**src/rtl/motor_ctrl_pkg.sv**
```systemverilog
// motor_ctrl_pkg: shared widths, FSM state type and saturation helpers for the
// motor control path (speed PID and its multiply-accumulate unit).
package motor_ctrl_pkg;

    localparam int FRAC_BITS = 8;
    localparam int ERR_W     = 18;
    localparam int GAIN_W    = 16;
    localparam int ACC_W     = 51;
    localparam int MUL_A_W   = GAIN_W + 1;
    localparam int MUL_B_W   = 32;
    localparam int INTEG_W   = 32;

    typedef enum logic [2:0] {
        IDLE,
        ERR,
        MUL_P,
        MUL_I,
        MUL_D,
        SUM
    } pid_state_t;

    // Saturate a 33-bit signed difference to the 18-bit signed error range.
    function automatic logic signed [ERR_W-1:0] sat_err(input logic signed [32:0] v);
        if (v > 33'sd131071) begin
            return 18'sh1ffff;
        end else if (v < -33'sd131072) begin
            return 18'sh20000;
        end else begin
            return $signed(v[ERR_W-1:0]);
        end
    endfunction

    // Clamp a one-bit-wider integrator sum to +/-lim.
    function automatic logic signed [INTEG_W-1:0] clamp_integ(
        input logic signed [INTEG_W:0] v,
        input logic signed [INTEG_W:0] lim
    );
        logic signed [INTEG_W:0] neg_lim;
        neg_lim = -lim;
        if (v > lim) begin
            return $signed(lim[INTEG_W-1:0]);
        end else if (v < neg_lim) begin
            return $signed(neg_lim[INTEG_W-1:0]);
        end else begin
            return $signed(v[INTEG_W-1:0]);
        end
    endfunction

endpackage

```
**src/rtl/pid_mac.sv**
```systemverilog
// pid_mac: shared signed 17x32 multiplier feeding a 51-bit accumulator register.
// Ports:
//   clock, reset      system clock, synchronous active-low reset
//   clear             zero the accumulator on the next edge
//   accumulate        add a*b into the accumulator on the next edge
//   a, b              signed multiplier operands
//   acc               accumulator value
module pid_mac
    import motor_ctrl_pkg::*;
(
    input  logic                       clock,
    input  logic                       reset,
    input  logic                       clear,
    input  logic                       accumulate,
    input  logic signed [MUL_A_W-1:0]  a,
    input  logic signed [MUL_B_W-1:0]  b,
    output logic signed [ACC_W-1:0]    acc
);

    localparam int PROD_W = MUL_A_W + MUL_B_W;

    logic signed [PROD_W-1:0] product;

    assign product = PROD_W'(a) * PROD_W'(b);

    always_ff @(posedge clock) begin
        if (!reset || clear) begin
            acc <= '0;
        end else if (accumulate) begin
            acc <= acc + ACC_W'(product);
        end
    end

endmodule

```
**src/rtl/pid_speed_ctrl.sv**
```systemverilog
// pid_speed_ctrl: one PID update per measurement window, driving the PWM duty.
// Ports:
//   clock, reset      system clock, synchronous active-low reset
//   enable            0 clears loop state, duty and the period counter
//   setpoint, rpm_in  unsigned target and measured speed
//   kp, ki, kd        unsigned Q8.8 gains
//   duty, duty_valid  clamped duty word and its one-cycle update strobe
//   busy              high while an update is in progress
//
// state | meaning
// IDLE  | waiting for the period tick
// ERR   | error, derivative and integrator update; accumulator cleared
// MUL_P | acc += kp * e
// MUL_I | acc += ki * integ
// MUL_D | acc += kd * d
// SUM   | scale, clamp and register duty
module pid_speed_ctrl
    import motor_ctrl_pkg::*;
#(
    parameter int UPDATE_PERIOD = 100000002,
    parameter int DUTY_WIDTH    = 8,
    parameter int INT_LIMIT     = 1048576
)(
    input  logic                  clock,
    input  logic                  reset,
    input  logic                  enable,
    input  logic [31:0]           setpoint,
    input  logic [31:0]           rpm_in,
    input  logic [GAIN_W-1:0]     kp,
    input  logic [GAIN_W-1:0]     ki,
    input  logic [GAIN_W-1:0]     kd,
    output logic [DUTY_WIDTH-1:0] duty,
    output logic                  duty_valid,
    output logic                  busy
);

    localparam int CNT_W = 32;
    localparam logic [CNT_W-1:0] TICK_CNT = CNT_W'(UPDATE_PERIOD - 1);
    localparam logic signed [INTEG_W:0] INT_LIM = (INTEG_W+1)'(INT_LIMIT);
    localparam logic signed [ACC_W-1:0] DUTY_MAX = ACC_W'(2**DUTY_WIDTH - 1);

    pid_state_t state, state_next;

    logic [CNT_W-1:0]          count;
    logic                      tick;
    logic [31:0]               sp_q, rpm_q;
    logic [GAIN_W-1:0]         kp_q, ki_q, kd_q;
    logic signed [ERR_W-1:0]   e_prev;
    logic signed [ERR_W:0]     d_q;
    logic signed [INTEG_W-1:0] integ;
    logic                      sat_hi, sat_lo;

    logic signed [32:0]        e_wide;
    logic signed [ERR_W-1:0]   e_new;
    logic signed [ERR_W:0]     d_new;
    logic signed [INTEG_W:0]   integ_sum;
    logic signed [INTEG_W-1:0] integ_new;
    logic                      hold_integ;

    logic                      mac_clear, mac_acc;
    logic signed [MUL_A_W-1:0] mul_a;
    logic signed [MUL_B_W-1:0] mul_b;
    logic signed [ACC_W-1:0]   acc;
    logic signed [ACC_W-1:0]   acc_sh;
    logic [DUTY_WIDTH-1:0]     duty_new;
    logic                      clip_hi, clip_lo;

    assign tick = (count == TICK_CNT);
    assign busy = (state != IDLE);

    // After ERR, e_prev already holds this update's error, so MUL_P reads it.
    assign e_wide    = $signed({1'b0, sp_q}) - $signed({1'b0, rpm_q});
    assign e_new     = sat_err(e_wide);
    assign d_new     = (ERR_W+1)'(e_new) - (ERR_W+1)'(e_prev);
    assign integ_sum = (INTEG_W+1)'(integ) + (INTEG_W+1)'(e_new);
    assign integ_new = clamp_integ(integ_sum, INT_LIM);
    assign hold_integ = (sat_hi && !e_new[ERR_W-1] && (e_new != '0))
                     || (sat_lo && e_new[ERR_W-1]);

    always_ff @(posedge clock) begin
        if (!reset || !enable) begin
            state <= IDLE;
        end else begin
            state <= state_next;
        end
    end

    always_comb begin
        state_next = state;
        mac_clear  = 1'b0;
        mac_acc    = 1'b0;
        mul_a      = '0;
        mul_b      = '0;
        case (state)
            IDLE:  if (tick) state_next = ERR;
            ERR: begin
                mac_clear  = 1'b1;
                state_next = MUL_P;
            end
            MUL_P: begin
                mac_acc    = 1'b1;
                mul_a      = $signed({1'b0, kp_q});
                mul_b      = MUL_B_W'(e_prev);
                state_next = MUL_I;
            end
            MUL_I: begin
                mac_acc    = 1'b1;
                mul_a      = $signed({1'b0, ki_q});
                mul_b      = MUL_B_W'(integ);
                state_next = MUL_D;
            end
            MUL_D: begin
                mac_acc    = 1'b1;
                mul_a      = $signed({1'b0, kd_q});
                mul_b      = MUL_B_W'(d_q);
                state_next = SUM;
            end
            SUM:     state_next = IDLE;
            default: state_next = IDLE;
        endcase
    end

    pid_mac u_mac (
        .clock      (clock),
        .reset      (reset),
        .clear      (mac_clear),
        .accumulate (mac_acc),
        .a          (mul_a),
        .b          (mul_b),
        .acc        (acc)
    );

    assign acc_sh = acc >>> FRAC_BITS;

    always_comb begin
        duty_new = acc_sh[DUTY_WIDTH-1:0];
        clip_hi  = 1'b0;
        clip_lo  = 1'b0;
        if (acc_sh[ACC_W-1]) begin
            duty_new = '0;
            clip_lo  = 1'b1;
        end else if (acc_sh > DUTY_MAX) begin
            duty_new = '1;
            clip_hi  = 1'b1;
        end
    end

    always_ff @(posedge clock) begin
        if (!reset || !enable) begin
            count      <= '0;
            sp_q       <= '0;
            rpm_q      <= '0;
            kp_q       <= '0;
            ki_q       <= '0;
            kd_q       <= '0;
            e_prev     <= '0;
            d_q        <= '0;
            integ      <= '0;
            sat_hi     <= 1'b0;
            sat_lo     <= 1'b0;
            duty       <= '0;
            duty_valid <= 1'b0;
        end else begin
            duty_valid <= 1'b0;
            if (tick) begin
                count <= '0;
                sp_q  <= setpoint;
                rpm_q <= rpm_in;
                kp_q  <= kp;
                ki_q  <= ki;
                kd_q  <= kd;
            end else begin
                count <= count + CNT_W'(1);
            end
            if (state == ERR) begin
                e_prev <= e_new;
                d_q    <= d_new;
                if (!hold_integ) begin
                    integ <= integ_new;
                end
            end
            if (state == SUM) begin
                duty       <= duty_new;
                duty_valid <= 1'b1;
                sat_hi     <= clip_hi;
                sat_lo     <= clip_lo;
            end
        end
    end

endmodule

```
**config.mk**
```make
export PLATFORM = ihp-sg13g2
export DESIGN_NAME = pid_speed_ctrl
export DESIGN_NICKNAME = d
export VERILOG_FILES = /design/src/rtl/motor_ctrl_pkg.sv /design/src/rtl/pid_mac.sv /design/src/rtl/pid_speed_ctrl.sv
export SDC_FILE = /design/constraint.sdc
export NUM_CORES = 2
export LEC_CHECK = 0
export ABC_AREA = 1
export BUFFER_PORTS_ARGS = -buffer_cell sg13g2_buf_4
export CAP_MARGIN = 20
export CORE_UTILIZATION = 50
export DETAILED_ROUTE_END_ITERATION = 8
export PLACE_DENSITY_LB_ADDON = 0.15
export SLEW_MARGIN = 10
export SYNTH_ARGS = -nofsm -noshare
export SYNTH_HDL_FRONTEND = slang
export SYNTH_HIERARCHICAL = 1
export SYNTH_SLANG_ARGS = --single-unit
```
**constraint.sdc**
```tcl
create_clock -name clock -period 11.5 [get_ports clock]
set_clock_uncertainty 0.2 [all_clocks]
set_input_delay 2.3 -clock clock [delete_from_list [all_inputs] [get_ports clock]]
set_output_delay 2.3 -clock clock [all_outputs]
set_load 0.01 [all_outputs]
```
== After elaboration in Yosys (flattened, before gate mapping) ==
Index checks and enable logic that the tools add are counted.
W data, S select, Z words.
Storage, ports and cells
  output and inout port bits: 10
  bits of input ports: 115
  logic and storage cells: 65
  flip-flop bits (word level): 278
Operators by class
  bitwise operators: 1
  eq/ne operators: 7
  add/subtract/negate cells: 5
  multiply operators: 1
  $lt $le $gt $ge: 5
  reduce and logical (&&, ||, !) cells: 15
  muxes and demuxes: 16
Operators with widths (count)
  $pmux W32 S3: 1
  $mux W32: 2
  $add A51 B49 Y51: 1
  $mul A17 B32 Y49: 1
  $pmux W16 S3: 1
  $gt A43 B9 Y1 const B: 1
  $mux W18: 2
  $add A32 B18 Y33: 1
  $gt A33 B18 Y1 const B: 1
  $gt A33 B22 Y1 const B: 1
  $lt A33 B18 Y1 const B: 1
  $lt A33 B21 Y1 const B: 1
  $sub A32 B32 Y33: 1
  $add A32 B1 Y32 const B: 1
  $eq A32 B27 Y1 const B: 1
  $sub A18 B18 Y19: 1
  $reduce_bool A18 Y1: 1
  $mux W8: 2
  $pmux W3 S5: 1
  $eq A3 B2 Y1 const B: 2
  $eq A3 B3 Y1 const B: 2
  $mux W1: 6
  $eq A3 B1 Y1 const B: 1
  $logic_and A1 B1 Y1: 3
  other kinds (10): 14

== Longest topological paths before layout ==
  word-level depth: 10
  mapped depth: 70
  depth with buffers taken out: 66

== Hierarchy ==
The synthesis kept the hierarchy.
By module, submodules not included
  pid_mac: times used 1, cells an instance 4431, area an instance 46173.9 µm², seq. area each 2498.4 µm²
  pid_speed_ctrl: times used 1, cells an instance 1858, area an instance 24189.0 µm², seq. area each 10630.6 µm²

== Least setup slack after synthesis ==
No wires, ideal clock.
  path kind: register to register
  start: register state[0]
  end: register u_mac.acc[49]
  setup time: 121 ps
  data required time: 11179 ps
  clock period less this slack: 4829 ps
  slack: 6671 ps
  data arrival time: 4508 ps
  path buffers: 5
  stages on the path, launching flop included: 61
  cell sequence: dfrbpq_1 nor2b_1 nand2_1 buf_1 inv_1 buf_1 nand2_1 nand3_1 buf_16 buf_16 nand2_1 xnor2_1 xor2_1 xor2_1 xnor2_1 or2_1 buf_4 nand2_2 (+25 left out) nand2_2 nand3_1 nand2_2 nand2_2 nand2_2 nand2_2 nand2_2 nand2_2 nand2_2 nand2_2 nand2_2 nand2_2 nand2_2 nand2_2 nand3_1 nand2_1 nor2_2 nor2_2
On the way
  word-level cells in the longest chain between the ends: 4
RTL lines
  start, declared: RTL line pid_speed_ctrl.sv:42  | pid_state_t state, state_next;
  start signal, assigned: RTL line pid_speed_ctrl.sv:84  | state <= state_next;
  $eq A3 B3 Y1 / $eq A3 B2 Y1 (equally long branches): RTL line pid_speed_ctrl.sv:94  | case (state)
  $pmux W16 S3 *: RTL line pid_speed_ctrl.sv:94
  net mul_a[1]: RTL line pid_speed_ctrl.sv:61  | logic signed [MUL_A_W-1:0] mul_a;
  $mul A17 B32 Y49 *: RTL line pid_mac.sv:24  | assign product = PROD_W'(a) * PROD_W'(b);
  $add A51 B49 Y51 *: RTL line pid_mac.sv:30  | acc <= acc + ACC_W'(product);
  end signal, assigned: RTL line pid_mac.sv:30
  end, declared: RTL line pid_mac.sv:17  | output logic signed [ACC_W-1:0] acc
Mark *: on every way through the listed nets, which the timed path passes. The rest lies on a longest branch.
A chain may end at the register's enable or synchronous reset.

== Worst setup path in the final report ==
  start: register state[1]
  end: register u_mac.acc[49]
Same word-level chain as after synthesis.

==> results.yml <==
status:
  status: "complete, no violations"
global_route:
  track_usage_pct: 10.36
  grt_pass1_wl_um: 215700
  antenna_found_initial: 0
  grt_max_degree: 61
  grt_pass1_vias: 36640
  gr-total-overflow: 0
clocking:
  cts_root_buf: "buf_16"
  htreeDepth: 3
  cts_buffer_depth: 3
  numCtsBuffers: 43
  cts_setup_buffers: 0
  insertion_delay_ns: 0.29
  cts_tree: "done"
  ctsHoldBuffers: 0
  path_clk_slew_ns: 0.02
  cts.repair.resized: 0
  cts.sinks: 268
setup_path:
  cp-startpoint: "state[1]"
  crit_fanout: 8
  critPathRequiredTime_ns: 11.46
  crit_top_cell: "nand2_2"
  slowest_stage: "buf_1"
  critPathLaunchType: "flop"
  cpPeakStageDelay_ns: 0.21
  critPathBufInv: 7
  rr_worst_depth: 57
  crit_cells: 57
  arrival_ns: 6.03
  path_class: "reg -> reg"
  cp-end-kind: "flop"
  r2r_start: "state[1]"
  crit_family: "simple AND/OR/NAND/NOR gates"
drt:
  drtIter0Drc: 1441
  num_vias: 36850
  via_per_inst: 5.466
  drc: 0
  wirelength_um: 135400
  ant_nets: 0
  wl_per_cell_um: 20.08
  drtPass1Iterations: 5
floorplanning:
  n_tap_cell: 0
  die_w_um: 410.1
  num_rows: 98
  design.die.area_um2: 168200
  start_util_pct: 50.73
  core-area_um2: 138700
  io-pin-count: 125
  die_h_um: 410.1
sta:
  finalHoldViolCount: 0
  rsz0062_at_grt: "no"
  finalSetupViolations: 0
  fin_crit_sh_pct: 52.70
  min_period_ns: 6.061
  setup_tns_ns: 0
  tightest_slew_ns: 0.6176
  drv_fanout: 0
  timing.final.max_slew_violations: 0
  slew_headroom_pct: 75.37
  fmax_mhz: 165.0
final_layout:
  area_growth_pct: 7.215
  num_antenna_cells: 0
  final_nets: 6851
  n_fill_cell: 8413
  fin_util_pct: 54.39
  fin_area_um2: 75440
  layout-drive-gt1-share_pct: 5.607
logic_synthesis:
  ys_ff_latch: 268
  syn-cell-area_um2: 70360
  synth_cell_type_count: 37
  synthTopCellsByCount: "1167 x nand2_1, 684 x inv_1, 643 x xor2_1, 576 x xnor2_1, 568 x a21oi_1"
  ys_warn_count: 4
  synthCells: 6289
  synthFlopType: "dfrbpq_1"
  synth_area_leaders: "dfrbpq_1 19%, xor2_1 13%, nand2_1 12%"
  avgSynthCellArea_um2: 11.19
  synth_top_cell_by_area: "dfrbpq_1"
  yosysMostFrequentCell: "nand2_1"
  synth_seq_area_share_pct: 18.66
  synth_top_area_share_pct: 18.66
worst_hold_path:
  hold_path.class: "reg -> reg"
  hp-start: "count[0]"
  holdPathStages: 1
placement:
  gp_routability_congestion: 0.5107
  place_area_um2: 73190
  io_buffers: 124
  hpwlAfterDp_um: 116100
power:
  power_density_nw_per_um2: 30.87
  power.leakage_nw: 4228
  ir_drop_mv: 4.525
flow_run:
  maxCapViolations: 0
## cell usage in the layout (no fill, tap or decap)
master / instances
tielo: 1
inv_4: 2
nor2b_2: 3
nand2b_2: 11
a21o_1: 133
inv_1: 685
o21ai_1: 406
a21oi_2: 9
nor4_1: 15
buf_8: 1
and3_1: 1
or2_1: 30
buf_4: 124
buf_16: 49
buf_1: 283
nand4_1: 9
nor2_1: 555
nor2_2: 9
tiehi: 268
nand2_2: 161
nor2b_1: 111
xor2_1: 643
nor3_2: 1
a21oi_1: 568
nand2_1: 1167
and2_1: 183
a22oi_1: 36
nand3_1: 175
nand2b_1: 163
xnor2_1: 576
nor3_1: 74
a221oi_1: 6
nand3b_1: 8
or2_2: 2
inv_2: 6
dfrbpq_1: 268
## cell type report
type / count / area, um^2 / area share [%]
clock inverter: 1 / 5.443 / 0.007215
clock buffer: 50 / 2246 / 2.977
tie: 269 / 1952 / 2.588
multi-input combinational: 5055 / 50470 / 66.89
timing repair buffer: 407 / 3854 / 5.108
inverter: 692 / 3788 / 5.022
sequential: 268 / 13130 / 17.40
## registers in the layout, summed over array words and instances, names as in the netlist, 3 cells and up
name	cells
count	32
d_q	19
duty	8
e_prev	18
integ	22
kd_q	16
ki_q	16
kp_q	16
rpm_q	32
sp_q	32
state	3
u_mac/acc	51
## stage by stage
| stage | hold slack, ns | worst slack, ns | cells | power [mW] |
|---|---|---|---|---|
| 2_1_floorplan | 0.05862 | 6.671 | 6555 | 1.359 |
| 3_3_place_gp | 0.07733 | 5.680 | 6691 | 1.394 |
| 3_5_place_dp | 0.08146 | 5.472 | 6691 | 1.395 |
| 4_1_cts | 0.08789 | 5.468 | 6742 | 2.334 |
| 5_1_grt | 0.09493 | 4.771 | 6742 | 2.384 |
| 6_report | 0.08563 | 5.439 | 6742 | 2.329 |
## cells by family after synthesis
logic type | Yosys count | synth area share [%]
compound gates | 1158 | 15.82
xor+xnor | 1219 | 25.15
buf+inv | 963 | 9.590
flops | 268 | 18.66
other cells | 3 | 0.03094
simple gates | 2678 | 30.75
## per-layer routing
layer   GRT usage [%]  wire, um  vias up
Metal1              -         -    20430
Metal2          22.77     67290    15950
Metal3          18.89     65250      468
Metal4              0      2784        4
Metal5              0        40        -
## where the power goes
| part | switching [mW] | internal [mW] |
|---|---|---|
| logic | 0.0689 | 0.0542 |
| registers | 0.000156 | 1.26 |
| clock network | 0.312 | 0.626 |
| total | 0.381 | 1.94 |
## path summary, 6_finish.rpt
check	slack, ns	to
worst max-delay path	5.44	u_mac/acc[49]
worst min-delay path	0.09	count[0]
worst max register to register	5.44	u_mac/acc[49]
worst min register to register	0.09	count[0]
No activity file was read; power rests on OpenSTA's default activity.
